<file path="config.mk">
export PLATFORM = ihp-sg13g2
export DESIGN_NAME = tff_counter_flat
export DESIGN_NICKNAME = d
export VERILOG_FILES = /design/src/rtl/tff_pkg.sv /design/src/rtl/tff_counter_if.sv /design/src/rtl/tff_cell.sv /design/src/rtl/tff_counter.sv /design/src/flat_wrapper.sv
export SDC_FILE = /design/constraint.sdc
export NUM_CORES = 1
export LEC_CHECK = 0
export BUFFER_PORTS_ARGS = -buffer_cell sg13g2_buf_2
export CAP_MARGIN = 15
export CORE_AREA = 20 20 83 86
export DETAILED_ROUTE_END_ITERATION = 12
export DIE_AREA = 0 0 103 106
export GPL_ROUTABILITY_DRIVEN = 0
export GPL_TIMING_DRIVEN = 0
export PLACE_DENSITY_LB_ADDON = 0.12
export SYNTH_ARGS = -nofsm -noshare
export SYNTH_HDL_FRONTEND = slang
export SYNTH_HIERARCHICAL = 1
export SYNTH_SLANG_ARGS = --single-unit
</file>
<file path="constraint.sdc">
create_clock -name clk -period 1.15 [get_ports clk]
set_input_delay 0.2875 -clock clk [delete_from_list [all_inputs] [get_ports clk]]
set_output_delay 0.2875 -clock clk [all_outputs]
set_load 0.05 [all_outputs]
</file>
<file path="src/rtl/tff_pkg.sv">
// ---------------------------------------------------------------------------
// tff_pkg
// Shared constants for the T flip-flop counter slice.
//   WIDTH_DEFAULT : default counter width in bits (legal range 2..16)
//   dir_e         : count direction, DIR_UP = 1 (increment), DIR_DOWN = 0
// ---------------------------------------------------------------------------
package tff_pkg;

  localparam int WIDTH_DEFAULT = 4;
  localparam int WIDTH_MIN     = 2;
  localparam int WIDTH_MAX     = 16;

  typedef enum logic {
    DIR_DOWN = 1'b0,
    DIR_UP   = 1'b1
  } dir_e;

endpackage : tff_pkg

</file>
<file path="src/rtl/tff_counter_if.sv">
// ---------------------------------------------------------------------------
// tff_counter_if
// Control and data bundle of one tff_counter stage.
//   en    : count enable
//   up    : direction (1 = increment, 0 = decrement)
//   load  : synchronous load strobe
//   d     : load value
//   q     : registered count
//   qbar  : bitwise complement of q
//   tc    : terminal count, cascade enable for the next stage
// master drives the controls, slave is the counter itself.
// ---------------------------------------------------------------------------
interface tff_counter_if
  import tff_pkg::*;
#(
  parameter int WIDTH = WIDTH_DEFAULT
);

  logic             en;
  logic             up;
  logic             load;
  logic [WIDTH-1:0] d;
  logic [WIDTH-1:0] q;
  logic [WIDTH-1:0] qbar;
  logic             tc;

  modport master (
    output en, up, load, d,
    input  q, qbar, tc
  );

  modport slave (
    input  en, up, load, d,
    output q, qbar, tc
  );

endinterface : tff_counter_if

</file>
<file path="src/rtl/tff_cell.sv">
// ---------------------------------------------------------------------------
// tff_cell
// One edge-triggered T flip-flop.
//   clk  : clock, rising edge
//   rst  : asynchronous active-low reset, clears q
//   t    : toggle input, q inverts on the edge when high
//   q    : stored bit
//   qbar : complement of q, combinational
// ---------------------------------------------------------------------------
module tff_cell (
  input  logic clk,
  input  logic rst,
  input  logic t,
  output logic q,
  output logic qbar
);

  logic r_q;

  // The stored bit flips when t is high on a rising edge and is cleared
  // immediately whenever reset is pulled low.
  always_ff @(posedge clk or negedge rst) begin
    if (!rst) begin
      r_q <= 1'b0;
    end else if (t) begin
      r_q <= ~r_q;
    end
  end

  assign q    = r_q;
  assign qbar = ~r_q;

endmodule : tff_cell

</file>
<file path="src/rtl/tff_counter.sv">
// ---------------------------------------------------------------------------
// tff_counter
// Up/down counter with synchronous load, built purely from T flip-flop
// cells; every state change is produced by driving the cells' toggle
// inputs, there is no adder anywhere in the datapath.
//   clk  : clock, rising edge
//   rst  : asynchronous active-low reset, forces q to 0
//   bus  : tff_counter_if.slave (en, up, load, d in; q, qbar, tc out)
// Priority on each edge: load, then count enable, then hold.
// ---------------------------------------------------------------------------
module tff_counter
  import tff_pkg::*;
#(
  parameter int WIDTH = WIDTH_DEFAULT
) (
  input  logic          clk,
  input  logic          rst,
  tff_counter_if.slave  bus
);

  logic [WIDTH-1:0] w_q;
  logic [WIDTH-1:0] w_qbar;
  logic [WIDTH-1:0] w_t;
  logic [WIDTH-1:0] w_onesBelow;
  logic [WIDTH-1:0] w_zerosBelow;
  logic             w_dirUp;

  assign w_dirUp = (bus.up == DIR_UP);

  // Ripple prefix chains: bit i is high when every lower bit of q is one
  // (counting up) or zero (counting down). Bit 0 has no lower bits, so it
  // always toggles when counting is enabled.
  assign w_onesBelow[0]  = 1'b1;
  assign w_zerosBelow[0] = 1'b1;

  for (genvar i = 1; i < WIDTH; i++) begin : g_prefix
    assign w_onesBelow[i]  = w_onesBelow[i-1]  &  w_q[i-1];
    assign w_zerosBelow[i] = w_zerosBelow[i-1] & ~w_q[i-1];
  end

  // A load flips exactly those cells whose current bit differs from d,
  // which lands q on d after the edge regardless of en and up.
  for (genvar i = 0; i < WIDTH; i++) begin : g_cell
    assign w_t[i] = bus.load ? (w_q[i] ^ bus.d[i])
                             : (bus.en & (w_dirUp ? w_onesBelow[i]
                                                  : w_zerosBelow[i]));

    tff_cell u_cell (
      .clk  (clk),
      .rst  (rst),
      .t    (w_t[i]),
      .q    (w_q[i]),
      .qbar (w_qbar[i])
    );
  end

  assign bus.q    = w_q;
  assign bus.qbar = w_qbar;

  // Terminal count flags the cycle before a wrap so a cascaded stage can
  // advance on the same edge as this one wraps.
  assign bus.tc = bus.en & (w_dirUp ? (w_q == {WIDTH{1'b1}})
                                    : (w_q == {WIDTH{1'b0}}));

endmodule : tff_counter
</file>
<file path="src/flat_wrapper.sv">
// flat-port wrapper written by rule: the top's interface ports become plain ports
module tff_counter_flat import tff_pkg::*;
#(
  parameter int WIDTH = WIDTH_DEFAULT
)
  (clk, rst, bus_en, bus_up, bus_load, bus_d, bus_q, bus_qbar, bus_tc);
  tff_counter_if #(.WIDTH(WIDTH)) bus_i ();
  input  logic clk;
  input  logic rst;
  input wire logic [$bits(bus_i.en)-1:0] bus_en;
  input wire logic [$bits(bus_i.up)-1:0] bus_up;
  input wire logic [$bits(bus_i.load)-1:0] bus_load;
  input wire logic [$bits(bus_i.d)-1:0] bus_d;
  output wire logic [$bits(bus_i.q)-1:0] bus_q;
  output wire logic [$bits(bus_i.qbar)-1:0] bus_qbar;
  output wire logic [$bits(bus_i.tc)-1:0] bus_tc;
  assign bus_i.en = bus_en;
  assign bus_i.up = bus_up;
  assign bus_i.load = bus_load;
  assign bus_i.d = bus_d;
  assign bus_q = bus_i.q;
  assign bus_qbar = bus_i.qbar;
  assign bus_tc = bus_i.tc;
  tff_counter #(.WIDTH(WIDTH)) u_core (.clk(clk), .rst(rst), .bus(bus_i));
endmodule
</file>
==> Yosys cells after proc, flatten, opt, wreduce, memory -nomap -nowiden <==
Index checks and enable logic that the tools add are counted.
{ "totals": {"ff_bits": 4, "out_inout_bits": 9, "inputBits": 9} }
{ "op_classes": {"n_reduce_logical": 1, "mux": 8, "bitwise": 16, "eq_ne": 1} }
{ "op_table": {"columns": ["cell", "n"], "rows": [
  ["AND 1 bit", 8],
  ["2-to-1 mux 1 bit", 8],
  ["== test 4 bit, second input constant", 1],
  ["zero test 4 bit", 1],
  ["NOT 1 bit", 4],
  ["bitwise XOR 1 bit", 4]
]} }

==> Longest topological paths before layout <==
Gate-level depths: netlist of the first run.
{ "logic_depth": {"ltp_word": 6, "depth_mapped": 4, "depth_no_buf": 4} }

==> Modules after synthesis <==
The synthesis of the first run kept the hierarchy.
{ "by_module_without_submodules": {"columns": ["module", "instances", "area_each_um2", "cells_each"], "rows": [
  ["tff_cell", 4, 68.9, 3],
  ["tff_counter", 1, 246.8, 21]
]} }

==> Worst setup path after synthesis of the first run <==
No wires, ideal clock.
{ "synth_timing": {"kind": "register to output", "startpoint": "reg u_core.g_cell[0].u_cell.r_q", "endpoint": "out bus_tc", "path_slack_ns": -0.094, "t_arrival_ns": 0.957, "required_time_ns": 0.863, "n_path_buf": 0, "path_stages_with_launch": 4, "cell_sequence": "dfrbpq_1 > and4_2 > mux2_1 > and2_1"} }
{ "synth_between": {"elab_chain_len": 3, "word_cells_on_any_way": 4, "cone_classes": "1 x eq/ne; 1 x mux; 1 x bitwise; 1 x reduce/logical"} }
{ "synth_rtl": {"columns": ["item", "line_no", "source"], "rows": [
  ["start: declaration", "tff_cell.sv:18", "logic r_q;"],
  ["start signal: assignment", "tff_cell.sv:26", "r_q <= ~r_q;"],
  ["== test 4 bit / zero test 4 bit (equally long branches)", "tff_counter.sv:62, tff_counter.sv:63", null],
  ["2-to-1 mux 1 bit (*)", "tff_counter.sv:62", "assign bus.tc = bus.en & (w_dirUp ? (w_q == {WIDTH{1'b1}})"],
  ["AND 1 bit (*)", "tff_counter.sv:62", null],
  ["end: declaration", "flat_wrapper.sv:16", "output wire logic [$bits(bus_i.tc)-1:0] bus_tc;"]
]} }
Every way passes the cells marked *; elsewhere a longest branch is shown, timed or not.

==> Worst setup path after layout of the first run <==
Ends and elaborated chain as after synthesis.

==> impl_metrics.yaml, run 1 <==
status:
  run_status: "finished with violations"
  failed_checks: "setup timing"
routing:
  drt_pass1_iterations: 3
  detailroute.via_count: 292
  detail_route.iter0.violations: 5
  wl_metal3_um: 657
  drt-metal2-wl_um: 777
  wirelength_um: 1450
  detail_route.vias_per_cell: 4.63
  route.detailed.drc: 0
  drt-wirelength-per-cell_um: 23.0
  route.metal4.wl_um: 12
  highest-signal-layer: "Metal4"
  final_antenna_net_count: 0
timing:
  tns_ns: -0.0120
  fanout_violations: 0
  timing.final.setup_violations: 1
  minimum_setup_slack_in_the_final_design_ns: -0.0120
  max-slew-margin-rel: 0.934
  slew_violations: 0
  finClkSkew_ns: 0.00351
  hold_violation_total_from_the_final_report: 0
  tightest_slew_ns: 0.166
  fin_crit_sh: 1.01
  final_critical_period_ns: 1.16
  grt_setup_unrepaired: "true"
  fmaxAchievable_mhz: 861
grt:
  grt_antenna_before_repair: 0
  grt_pass1_vias: 348
  sum_of_overflow_across_all_layers_after_global_routing: 0
  maximum_number_of_pins_on_one_net_before_global_route_repair: 8
  grt_util_all_layers: 0.0215
  global_route_wire_length_before_repair_um: 2300
yosys:
  synth.largest_area_cell: "dfrbpq_1"
  syn_area_um2: 523
  seq_area_frac_synth: 0.375
  synth.lib_cells_used.distinct: 15
  postSynthRegisterBits: 4
  synth_top_cells_by_area: "dfrbpq_1 38%, xor2_1 19%, o21ai_1 6.9%"
  postSynthNetCount: 42
  post_synth_inst_count: 33
  post_synth.cell_area_avg_um2: 15.8
  synthesis_warning_total: 8
  post-synth-top-area-fraction: 0.375
setup_path:
  worstPathBufferInverterCount: 2
  worst-endpoint-arrival_ns: 0.87
  delay_contributed_by_the_slowest_stage_of_the_critical_path_ns: 0.19
  critical_path.cell_chain: "buf_8, nor4_2, mux2_1, and2_1, buf_8"
  path_common_cell: "buf_8"
  worst_path_dominant_cell_family: "simple AND/OR/NAND/NOR gates"
  worst-setup-path-type: "reg2out"
  critPathLaunchType: "flip-flop"
  crit_path_top_delay_cell: "dfrbpq_2"
  critical_path_peak_fanout: 2
  crit_path_end_kind: "output port"
  required_ns: 0.86
cts:
  cts.sinks: 4
  clock-root-buffer: "buf_2"
  clkSlewWorstSetupHoldPaths_ns: 0.03
  cts-buffers-inserted: 3
  clk_latency_ns: 0.14
  cts-htree-levels: 1
  clk_path_buf_depth: 2
  tritoncts: "done"
layout:
  most_common_cell_after_layout_fill_and_taps_aside: "buf_2"
  final_cell_area_um2: 815
  antenna_cells_inserted: 0
  layout-drive-gt1-share: 0.444
  layout_common_cells: "20 x buf_2, 8 x buf_1, 7 x xor2_1"
  areaGrowthSynthToFinish_pct: 55.9
  largest_reg_flops: 4
  fillers: 277
  layout.nets: 73
placement:
  placed_area_um2: 689
  dpl_worst_slack_ns: -0.0275
  numPortBuffers: 17
hold_path:
  min-delay-path-class: "reg2reg"
floorplan:
  die_width_um: 103
  floorplan.tapcells: 0
  pin_count: 18
  core-area_um2: 3770
  floorplan.die.height_um: 106
  placement_rows: 16
  initial_utilization: 0.138
  dieArea_um2: 10900
run:
  max_cap_violations: 0
power_and_ir_drop:
  maximum_vdd_ir_drop_mv: 5.47
  power.static_leakage_nw: 188
  cellPowerDensity_nw_per_um2: 1380
## cell usage after synthesis (all sizes together)
cell,number
a21o,1
nand3,1
nor2,1
inv,5
and2,1
xor2,7
nor4,1
or3,1
o21ai,4
dfrbpq,4
nand2,2
mux2,1
xnor2,2
and4,1
nand2b,1
## through the flow
step                hold WS, ns  power (mW)  utilization  std cells
detailed placement        0.313       0.960        0.183         51
finish                    0.316        1.13        0.216         63
global route              0.330        1.20        0.216         63
CTS                       0.322        1.14        0.217         64
floorplan                 0.369       0.783            -         33
global placement          0.314       0.957        0.181         50
## where the power goes
part,switching [mW],internal (mW)
Combinational,0.400,0.261
Sequential,0.0605,0.304
Clock,0.0398,0.0607
## cells by family (layout without fill, tap and decap cells)
group,Yosys count,in the layout,share of synthesized area
AND/OR/NAND/NOR,9,9,0.194
flip-flops,4,4,0.375
buffers and inverters,5,35,0.0521
multiplexers,1,1,0.0347
AO/OA/AOI/OAI,5,5,0.0938
XOR/XNOR,9,9,0.250
## area by class of cell
cell class,count,area [um2],share of cell area
Timing Repair Buffer,26,252,0.310
Clock buffer,4,34.5,0.0423
Inverter,5,27.2,0.0334
Multi-Input combinational cell,24,299,0.367
Sequential cell,4,201,0.247
## per-layer routing
metal,track usage,vias up
Metal5,0,-
Metal4,0,0
Metal3,0.0339,2
Metal2,0.0552,121
Metal1,-,169
## path summary, 6_finish.rpt
check | cells after the start | start | endpoint | slack (ns)
hold / removal | 1 | u_core/g_cell[2].u_cell/q$_DFFE_PN0P_ | u_core/g_cell[2].u_cell/q$_DFFE_PN0P_ | 0.32
hold reg to reg | 1 | u_core/g_cell[2].u_cell/q$_DFFE_PN0P_ | u_core/g_cell[2].u_cell/q$_DFFE_PN0P_ | 0.32
max in group asynchronous | 1 | rst | u_core/g_cell[2].u_cell/q$_DFFE_PN0P_ | 0.78
setup / recovery | 5 | u_core/g_cell[0].u_cell/q$_DFFE_PN0P_ | bus_tc | -0.01
setup reg to reg | 9 | u_core/g_cell[0].u_cell/q$_DFFE_PN0P_ | u_core/g_cell[3].u_cell/q$_DFFE_PN0P_ | 0.06
min in group asynchronous | 1 | rst | u_core/g_cell[1].u_cell/q$_DFFE_PN0P_ | 0.34
## what timing repair did
item,in CTS,in global routing
gates resized for setup,5,1
setup buffers,9,0
setup endpoints to repair,1,2
pin swaps,2,2
hold buffers,0,0
No activity file was read; power rests on OpenSTA's default activity.
==> inputs of run 2 (changes only) <==
--- a/config.mk
+++ b/config.mk
@@ -5,7 +5,7 @@
 export SDC_FILE = /design/constraint.sdc
 export NUM_CORES = 1
 export LEC_CHECK = 0
-export BUFFER_PORTS_ARGS = -buffer_cell sg13g2_buf_2
+export BUFFER_PORTS_ARGS = -buffer_cell sg13g2_buf_1
 export CAP_MARGIN = 15
 export CORE_AREA = 20 20 83 86
 export DETAILED_ROUTE_END_ITERATION = 12
==> run 2 against run 1 <==
Net effect:
- the run now ends clean
- final area is 3.6% lower
- non-clock buffer count stayed put
- cell count stayed put
- total power is 3.7% lower
- sequential share of layout area is 0.91 points higher
- die area stayed put
- register-to-register slack better by 0.02 ns
- clock skew hardly changed
- first-iteration DRC count is 60% higher
- via count is 2.4% higher
- flip-flop and latch count stayed put
- clock-buffer cell count stayed put
- critical path type unchanged
- largest cell class unchanged
- highest routed layer is now Metal3
==> impl_metrics.yaml, run 2 (synthesized netlist as in run 1, its figures left out) <==
grt:
  maximum_number_of_pins_on_one_net_before_global_route_repair: 9
  sum_of_overflow_across_all_layers_after_global_routing: 0
  grt_antenna_before_repair: 0
  global_route_wire_length_before_repair_um: 2180
  grt_pass1_vias: 338
  grt_util_all_layers: 0.0201
cts:
  clkSlewWorstSetupHoldPaths_ns: 0.03
  cts-htree-levels: 1
  clock-root-buffer: "buf_2"
  tritoncts: "done"
  clk_path_buf_depth: 2
  clk_latency_ns: 0.14
  holdBufCountCts: 0
  cts.sinks: 4
  cts-buffers-inserted: 3
run:
  max_cap_violations: 0
routing:
  drt-wirelength-per-cell_um: 22.4
  detail_route.vias_per_cell: 4.75
  detailroute.via_count: 299
  wirelength_um: 1410
  final_antenna_net_count: 0
  route.detailed.drc: 0
  detail_route.iter0.violations: 8
  drt_pass1_iterations: 2
layout:
  areaGrowthSynthToFinish_pct: 50.3
  largest_reg_flops: 4
  most_common_cell_after_layout_fill_and_taps_aside: "buf_1"
  finish.cell_count_without_fillers: 63
  layout.nets: 73
  layout-drive-gt1-share: 0.190
  layout_common_cells: "24 x buf_1, 7 x xor2_1, 5 x inv_1"
  antenna_cells_inserted: 0
  fillers: 282
hold_path:
  hold_start: "u_core/g_cell[3].u_cell/q$_DFFE_PN0P_"
  timing.hold.worst_path_depth: 1
  min-delay-path-class: "reg2reg"
  min_to: "u_core/g_cell[3].u_cell/q$_DFFE_PN0P_"
setup_path:
  rr_startpoint: "u_core/g_cell[0].u_cell/q$_DFFE_PN0P_"
  worst-endpoint-arrival_ns: 0.85
  required_ns: 0.86
  critPathLaunchType: "flip-flop"
  critical_path_peak_fanout: 2
  r2r.worst_path.cells: 9
  worst-r2r-setup-slack_ns: 0.08
  crit_path_end_kind: "output port"
  r2r_end: "u_core/g_cell[3].u_cell/q$_DFFE_PN0P_"
  worst-setup-path-type: "reg2out"
timing:
  fmaxAchievable_mhz: 880
  minimum_setup_slack_in_the_final_design_ns: 0.0136
  max-slew-margin-rel: 0.912
  finClkSkew_ns: 0.00360
  hold_violation_total_from_the_final_report: 0
  tns_ns: 0
  fanout_violations: 0
  slew_violations: 0
  grt_setup_unrepaired: "true"
  tightest_slew_ns: 0.220
  fin_crit_sh: 0.988
  final_critical_period_ns: 1.14
  whs_ns: 0.336
  timing.final.setup_violations: 0
floorplan:
  initial_utilization: 0.138
  dieArea_um2: 10900
  die_width_um: 103
  floorplan.tapcells: 0
  floorplan.die.height_um: 106
  placement_rows: 16
  core-area_um2: 3770
  pin_count: 18
power_and_ir_drop:
  power.static_leakage_nw: 188
  cellPowerDensity_nw_per_um2: 1380
  maximum_vdd_ir_drop_mv: 3.96
  post-layout-total-power_mw: 1.08
placement:
  dp_hpwl_um: 1080
  numPortBuffers: 17
  placed_cells: 51
  dpl_worst_slack_ns: -0.129
status:
  run_status: "finished clean"
-- run 2: changes by cell type in the layout (fill, tap and decap cells not counted) --
cell	change
buf_1	+16
buf_2	-16
-- run 2: how the worst max path moves through the flow --
| stage | startpoint | endpoint | slack (ns) | cells after the start |
|---|---|---|---|---|
| 2_1_floorplan | u_core/g_cell[1].u_cell/q$_DFFE_PN0P_ | bus_tc | 0.05 | 3 |
| 3_3_place_gp | bus_up | bus_tc | -0.13 | 5 |
| 3_5_place_dp | bus_up | bus_tc | -0.13 | 5 |
| 4_1_cts | u_core/g_cell[0].u_cell/q$_DFFE_PN0P_ | bus_tc | 0.003 | 5 |
| 5_1_grt | u_core/g_cell[0].u_cell/q$_DFFE_PN0P_ | bus_tc | -0.04 | 5 |
| 6_report | u_core/g_cell[0].u_cell/q$_DFFE_PN0P_ | bus_tc | 0.01 | 5 |
-- run 2: cell type report --
class | instances | area (um2) | share of cell area
multi-input cells | 24 | 299 | 0.381
flip-flops and latches | 4 | 201 | 0.256
repair buffers | 26 | 223 | 0.284
clock buffers | 4 | 34.5 | 0.0439
inverters | 5 | 27.2 | 0.0346
-- run 2: metrics by stage --
| stage | utilization | area (um2) |
|---|---|---|
| after global routing | 0.208 | 786 |
| after CTS | 0.206 | 778 |
| after floorplan | - | 528 |
| after global placement | 0.173 | 651 |
| after detailed placement | 0.175 | 659 |
| final | 0.208 | 786 |
-- run 2: layer usage --
metal	wire (um)	share of wire	global-route usage	vias up
Metal5	0	0	0	-
Metal4	0	0	0	0
Metal3	669	0.47	0.0323	0
Metal2	743	0.53	0.0510	130
Metal1	-	-	-	169
-- run 2: power breakdown --
group	switching [mW]	total [mW]	internal, mW
sequential	0.0447	0.348	0.303
combinational	0.410	0.637	0.227
clock	0.0380	0.0988	0.0607
total	0.493	1.08	0.591
-- run 2: what timing repair did --
item	in CTS	in global routing
setup buffers	7	2
setup endpoints to repair	1	2
pin swaps	1	3
gates resized for setup	7	0
-- run 2: worst max-delay path, stage by stage, from the launching register on --
cell and delay [ns]:
dfrbpq_2 0.20, buf_1 0.07, and4_2 0.16, mux2_1 0.10
and2_1 0.10, buf_8 0.09
==> inputs of run 3 (changes only) <==
==> constraint.sdc (replaced) <==
create_clock -name clk -period 1.3 [get_ports clk]
set_input_delay 0.325 -clock clk [delete_from_list [all_inputs] [get_ports clk]]
set_output_delay 0.325 -clock clk [all_outputs]
set_load 0.02 [all_outputs]
==> run 3 against run 2 <==
Net effect:
- wire length down 8.5%
- flip-flop and latch count is the same
- utilization fell by 2.5 points
- combinational power decreased by 46%
- hold slack got worse by 0.015 ns
- critical path depth stayed put
- setup slack better by 0.046 ns
- first-iteration DRC count grew 110%
- clock power decreased by 26%
- clock skew shrank 0.0035 ns
- clock-buffer cell count is 1 lower
- critical path type is now in2out
- critical endpoint unchanged
==> impl_metrics.yaml, run 3 (synthesized netlist as in run 1, its figures left out) <==
status:
  run_status: "finished clean"
setup_path:
  crit_path_end_kind: "output port"
  worst_path_dominant_cell_family: "simple AND/OR/NAND/NOR gates"
  critical_path.cell_chain: "buf_1, and4_2, mux2_1, and2_1, buf_2"
  delay_contributed_by_the_slowest_stage_of_the_critical_path_ns: 0.21
  worst-endpoint-arrival_ns: 0.92
  critical_path_peak_fanout: 5
  worstPathBufferInverterCount: 2
  worst-setup-path-type: "in2out"
  required_ns: 0.98
  crit_path_top_delay_cell: "and4_2"
  worst-r2r-setup-slack_ns: 0.42
  critPathLaunchType: "input pin"
floorplan:
  core-area_um2: 3770
  pin_count: 18
  floorplan.tapcells: 0
  die_width_um: 103
  initial_utilization: 0.138
  placement_rows: 16
  floorplan.die.height_um: 106
  dieArea_um2: 10900
timing:
  hold_violation_total_from_the_final_report: 0
  slew_violations: 0
  tightest_slew_ns: 0.123
  fmaxAchievable_mhz: 806
  finClkSkew_ns: 0.0000897
  max-slew-margin-rel: 0.951
  timing.final.setup_violations: 0
  tns_ns: 0
  fin_crit_sh: 0.954
  fanout_violations: 0
  grt_setup_unrepaired: "false"
  final_critical_period_ns: 1.24
  whs_ns: 0.321
layout:
  finish.cell_count_without_fillers: 54
  layout.nets: 65
  most_common_cell_after_layout_fill_and_taps_aside: "buf_1"
  largest_reg_flops: 4
  antenna_cells_inserted: 0
  layout-drive-gt1-share: 0.185
  layout_common_cells: "16 x buf_1, 7 x xor2_1, 5 x inv_1"
  final_cell_area_um2: 693
  areaGrowthSynthToFinish_pct: 32.6
cts:
  cts-buffers-inserted: 3
  tritoncts: "done"
  cts.sinks: 4
  clock-root-buffer: "buf_2"
  cts-htree-levels: 1
  clk_path_buf_depth: 2
  clkSlewWorstSetupHoldPaths_ns: 0.03
  clk_latency_ns: 0.13
routing:
  route.detailed.drc: 0
  detail_route.iter0.violations: 17
  drt-wirelength-per-cell_um: 23.9
  drt_pass1_iterations: 2
  detailroute.via_count: 256
  final_antenna_net_count: 0
  detail_route.vias_per_cell: 4.74
  route.metal4.wl_um: 0
  drt-metal2-wl_um: 654
  wirelength_um: 1290
  wl_metal3_um: 637
power_and_ir_drop:
  cellPowerDensity_nw_per_um2: 1070
  power.static_leakage_nw: 193
  maximum_vdd_ir_drop_mv: 2.61
grt:
  grt_util_all_layers: 0.0185
  grt_pass1_vias: 303
  global_route_wire_length_before_repair_um: 2070
  grt_antenna_before_repair: 0
  sum_of_overflow_across_all_layers_after_global_routing: 0
  maximum_number_of_pins_on_one_net_before_global_route_repair: 9
placement:
  placed_area_um2: 653
  placed_cells: 51
  numPortBuffers: 17
hold_path:
  min-delay-path-class: "reg2reg"
run:
  max_cap_violations: 0
-- run 3: routing by layer --
metal	part of all wire	track usage
Metal2	0.51	0.0441
Metal5	0	0
Metal4	0	0
Metal3	0.49	0.0316
-- run 3: path summary, 6_finish.rpt --
check                                                      startpoint                                    end  cells past startpoint
worst max-delay path                                           bus_up                                 bus_tc                      5
worst min-delay path            u_core/g_cell[2].u_cell/q$_DFFE_PN0P_  u_core/g_cell[2].u_cell/q$_DFFE_PN0P_                      1
worst max register to register  u_core/g_cell[0].u_cell/q$_DFFE_PN0P_  u_core/g_cell[2].u_cell/q$_DFFE_PN0P_                      5
worst min register to register  u_core/g_cell[2].u_cell/q$_DFFE_PN0P_  u_core/g_cell[2].u_cell/q$_DFFE_PN0P_                      1
max in group asynchronous                                         rst  u_core/g_cell[0].u_cell/q$_DFFE_PN0P_                      1
min in group asynchronous                                         rst  u_core/g_cell[1].u_cell/q$_DFFE_PN0P_                      1
-- run 3: report_power, final --
| part | switching, mW | internal [mW] | total, mW |
|---|---|---|---|
| Clock | 0.0277 | 0.0449 | 0.0727 |
| Combinational | 0.184 | 0.157 | 0.341 |
| Sequential | 0.0635 | 0.266 | 0.330 |
| Total | 0.275 | 0.468 | 0.743 |
-- run 3: layout make-up --
class                   count  area, um2
repair buffers             18        140
inverters                   5       27.2
clock buffers               3       27.2
flip-flops and latches      4        200
fillers                   286       3080
multi-input cells          24        299
-- run 3: per-stage QoR --
step | setup slack (ns) | total power, mW | utilization
after global placement | 0.0285 | 0.668 | 0.171
after CTS | 0.0193 | 0.749 | 0.181
after global routing | 0.00387 | 0.808 | 0.184
after detailed placement | 0.0305 | 0.670 | 0.173
after floorplan | 0.222 | 0.545 | -
final | 0.0596 | 0.743 | 0.184
-- run 3: what timing repair did --
item,in CTS,in global routing
resized for setup,1,4
setup buffers,0,0
endpoints found under the setup margin,1,1
hold buffers,0,0
pin swaps,0,1
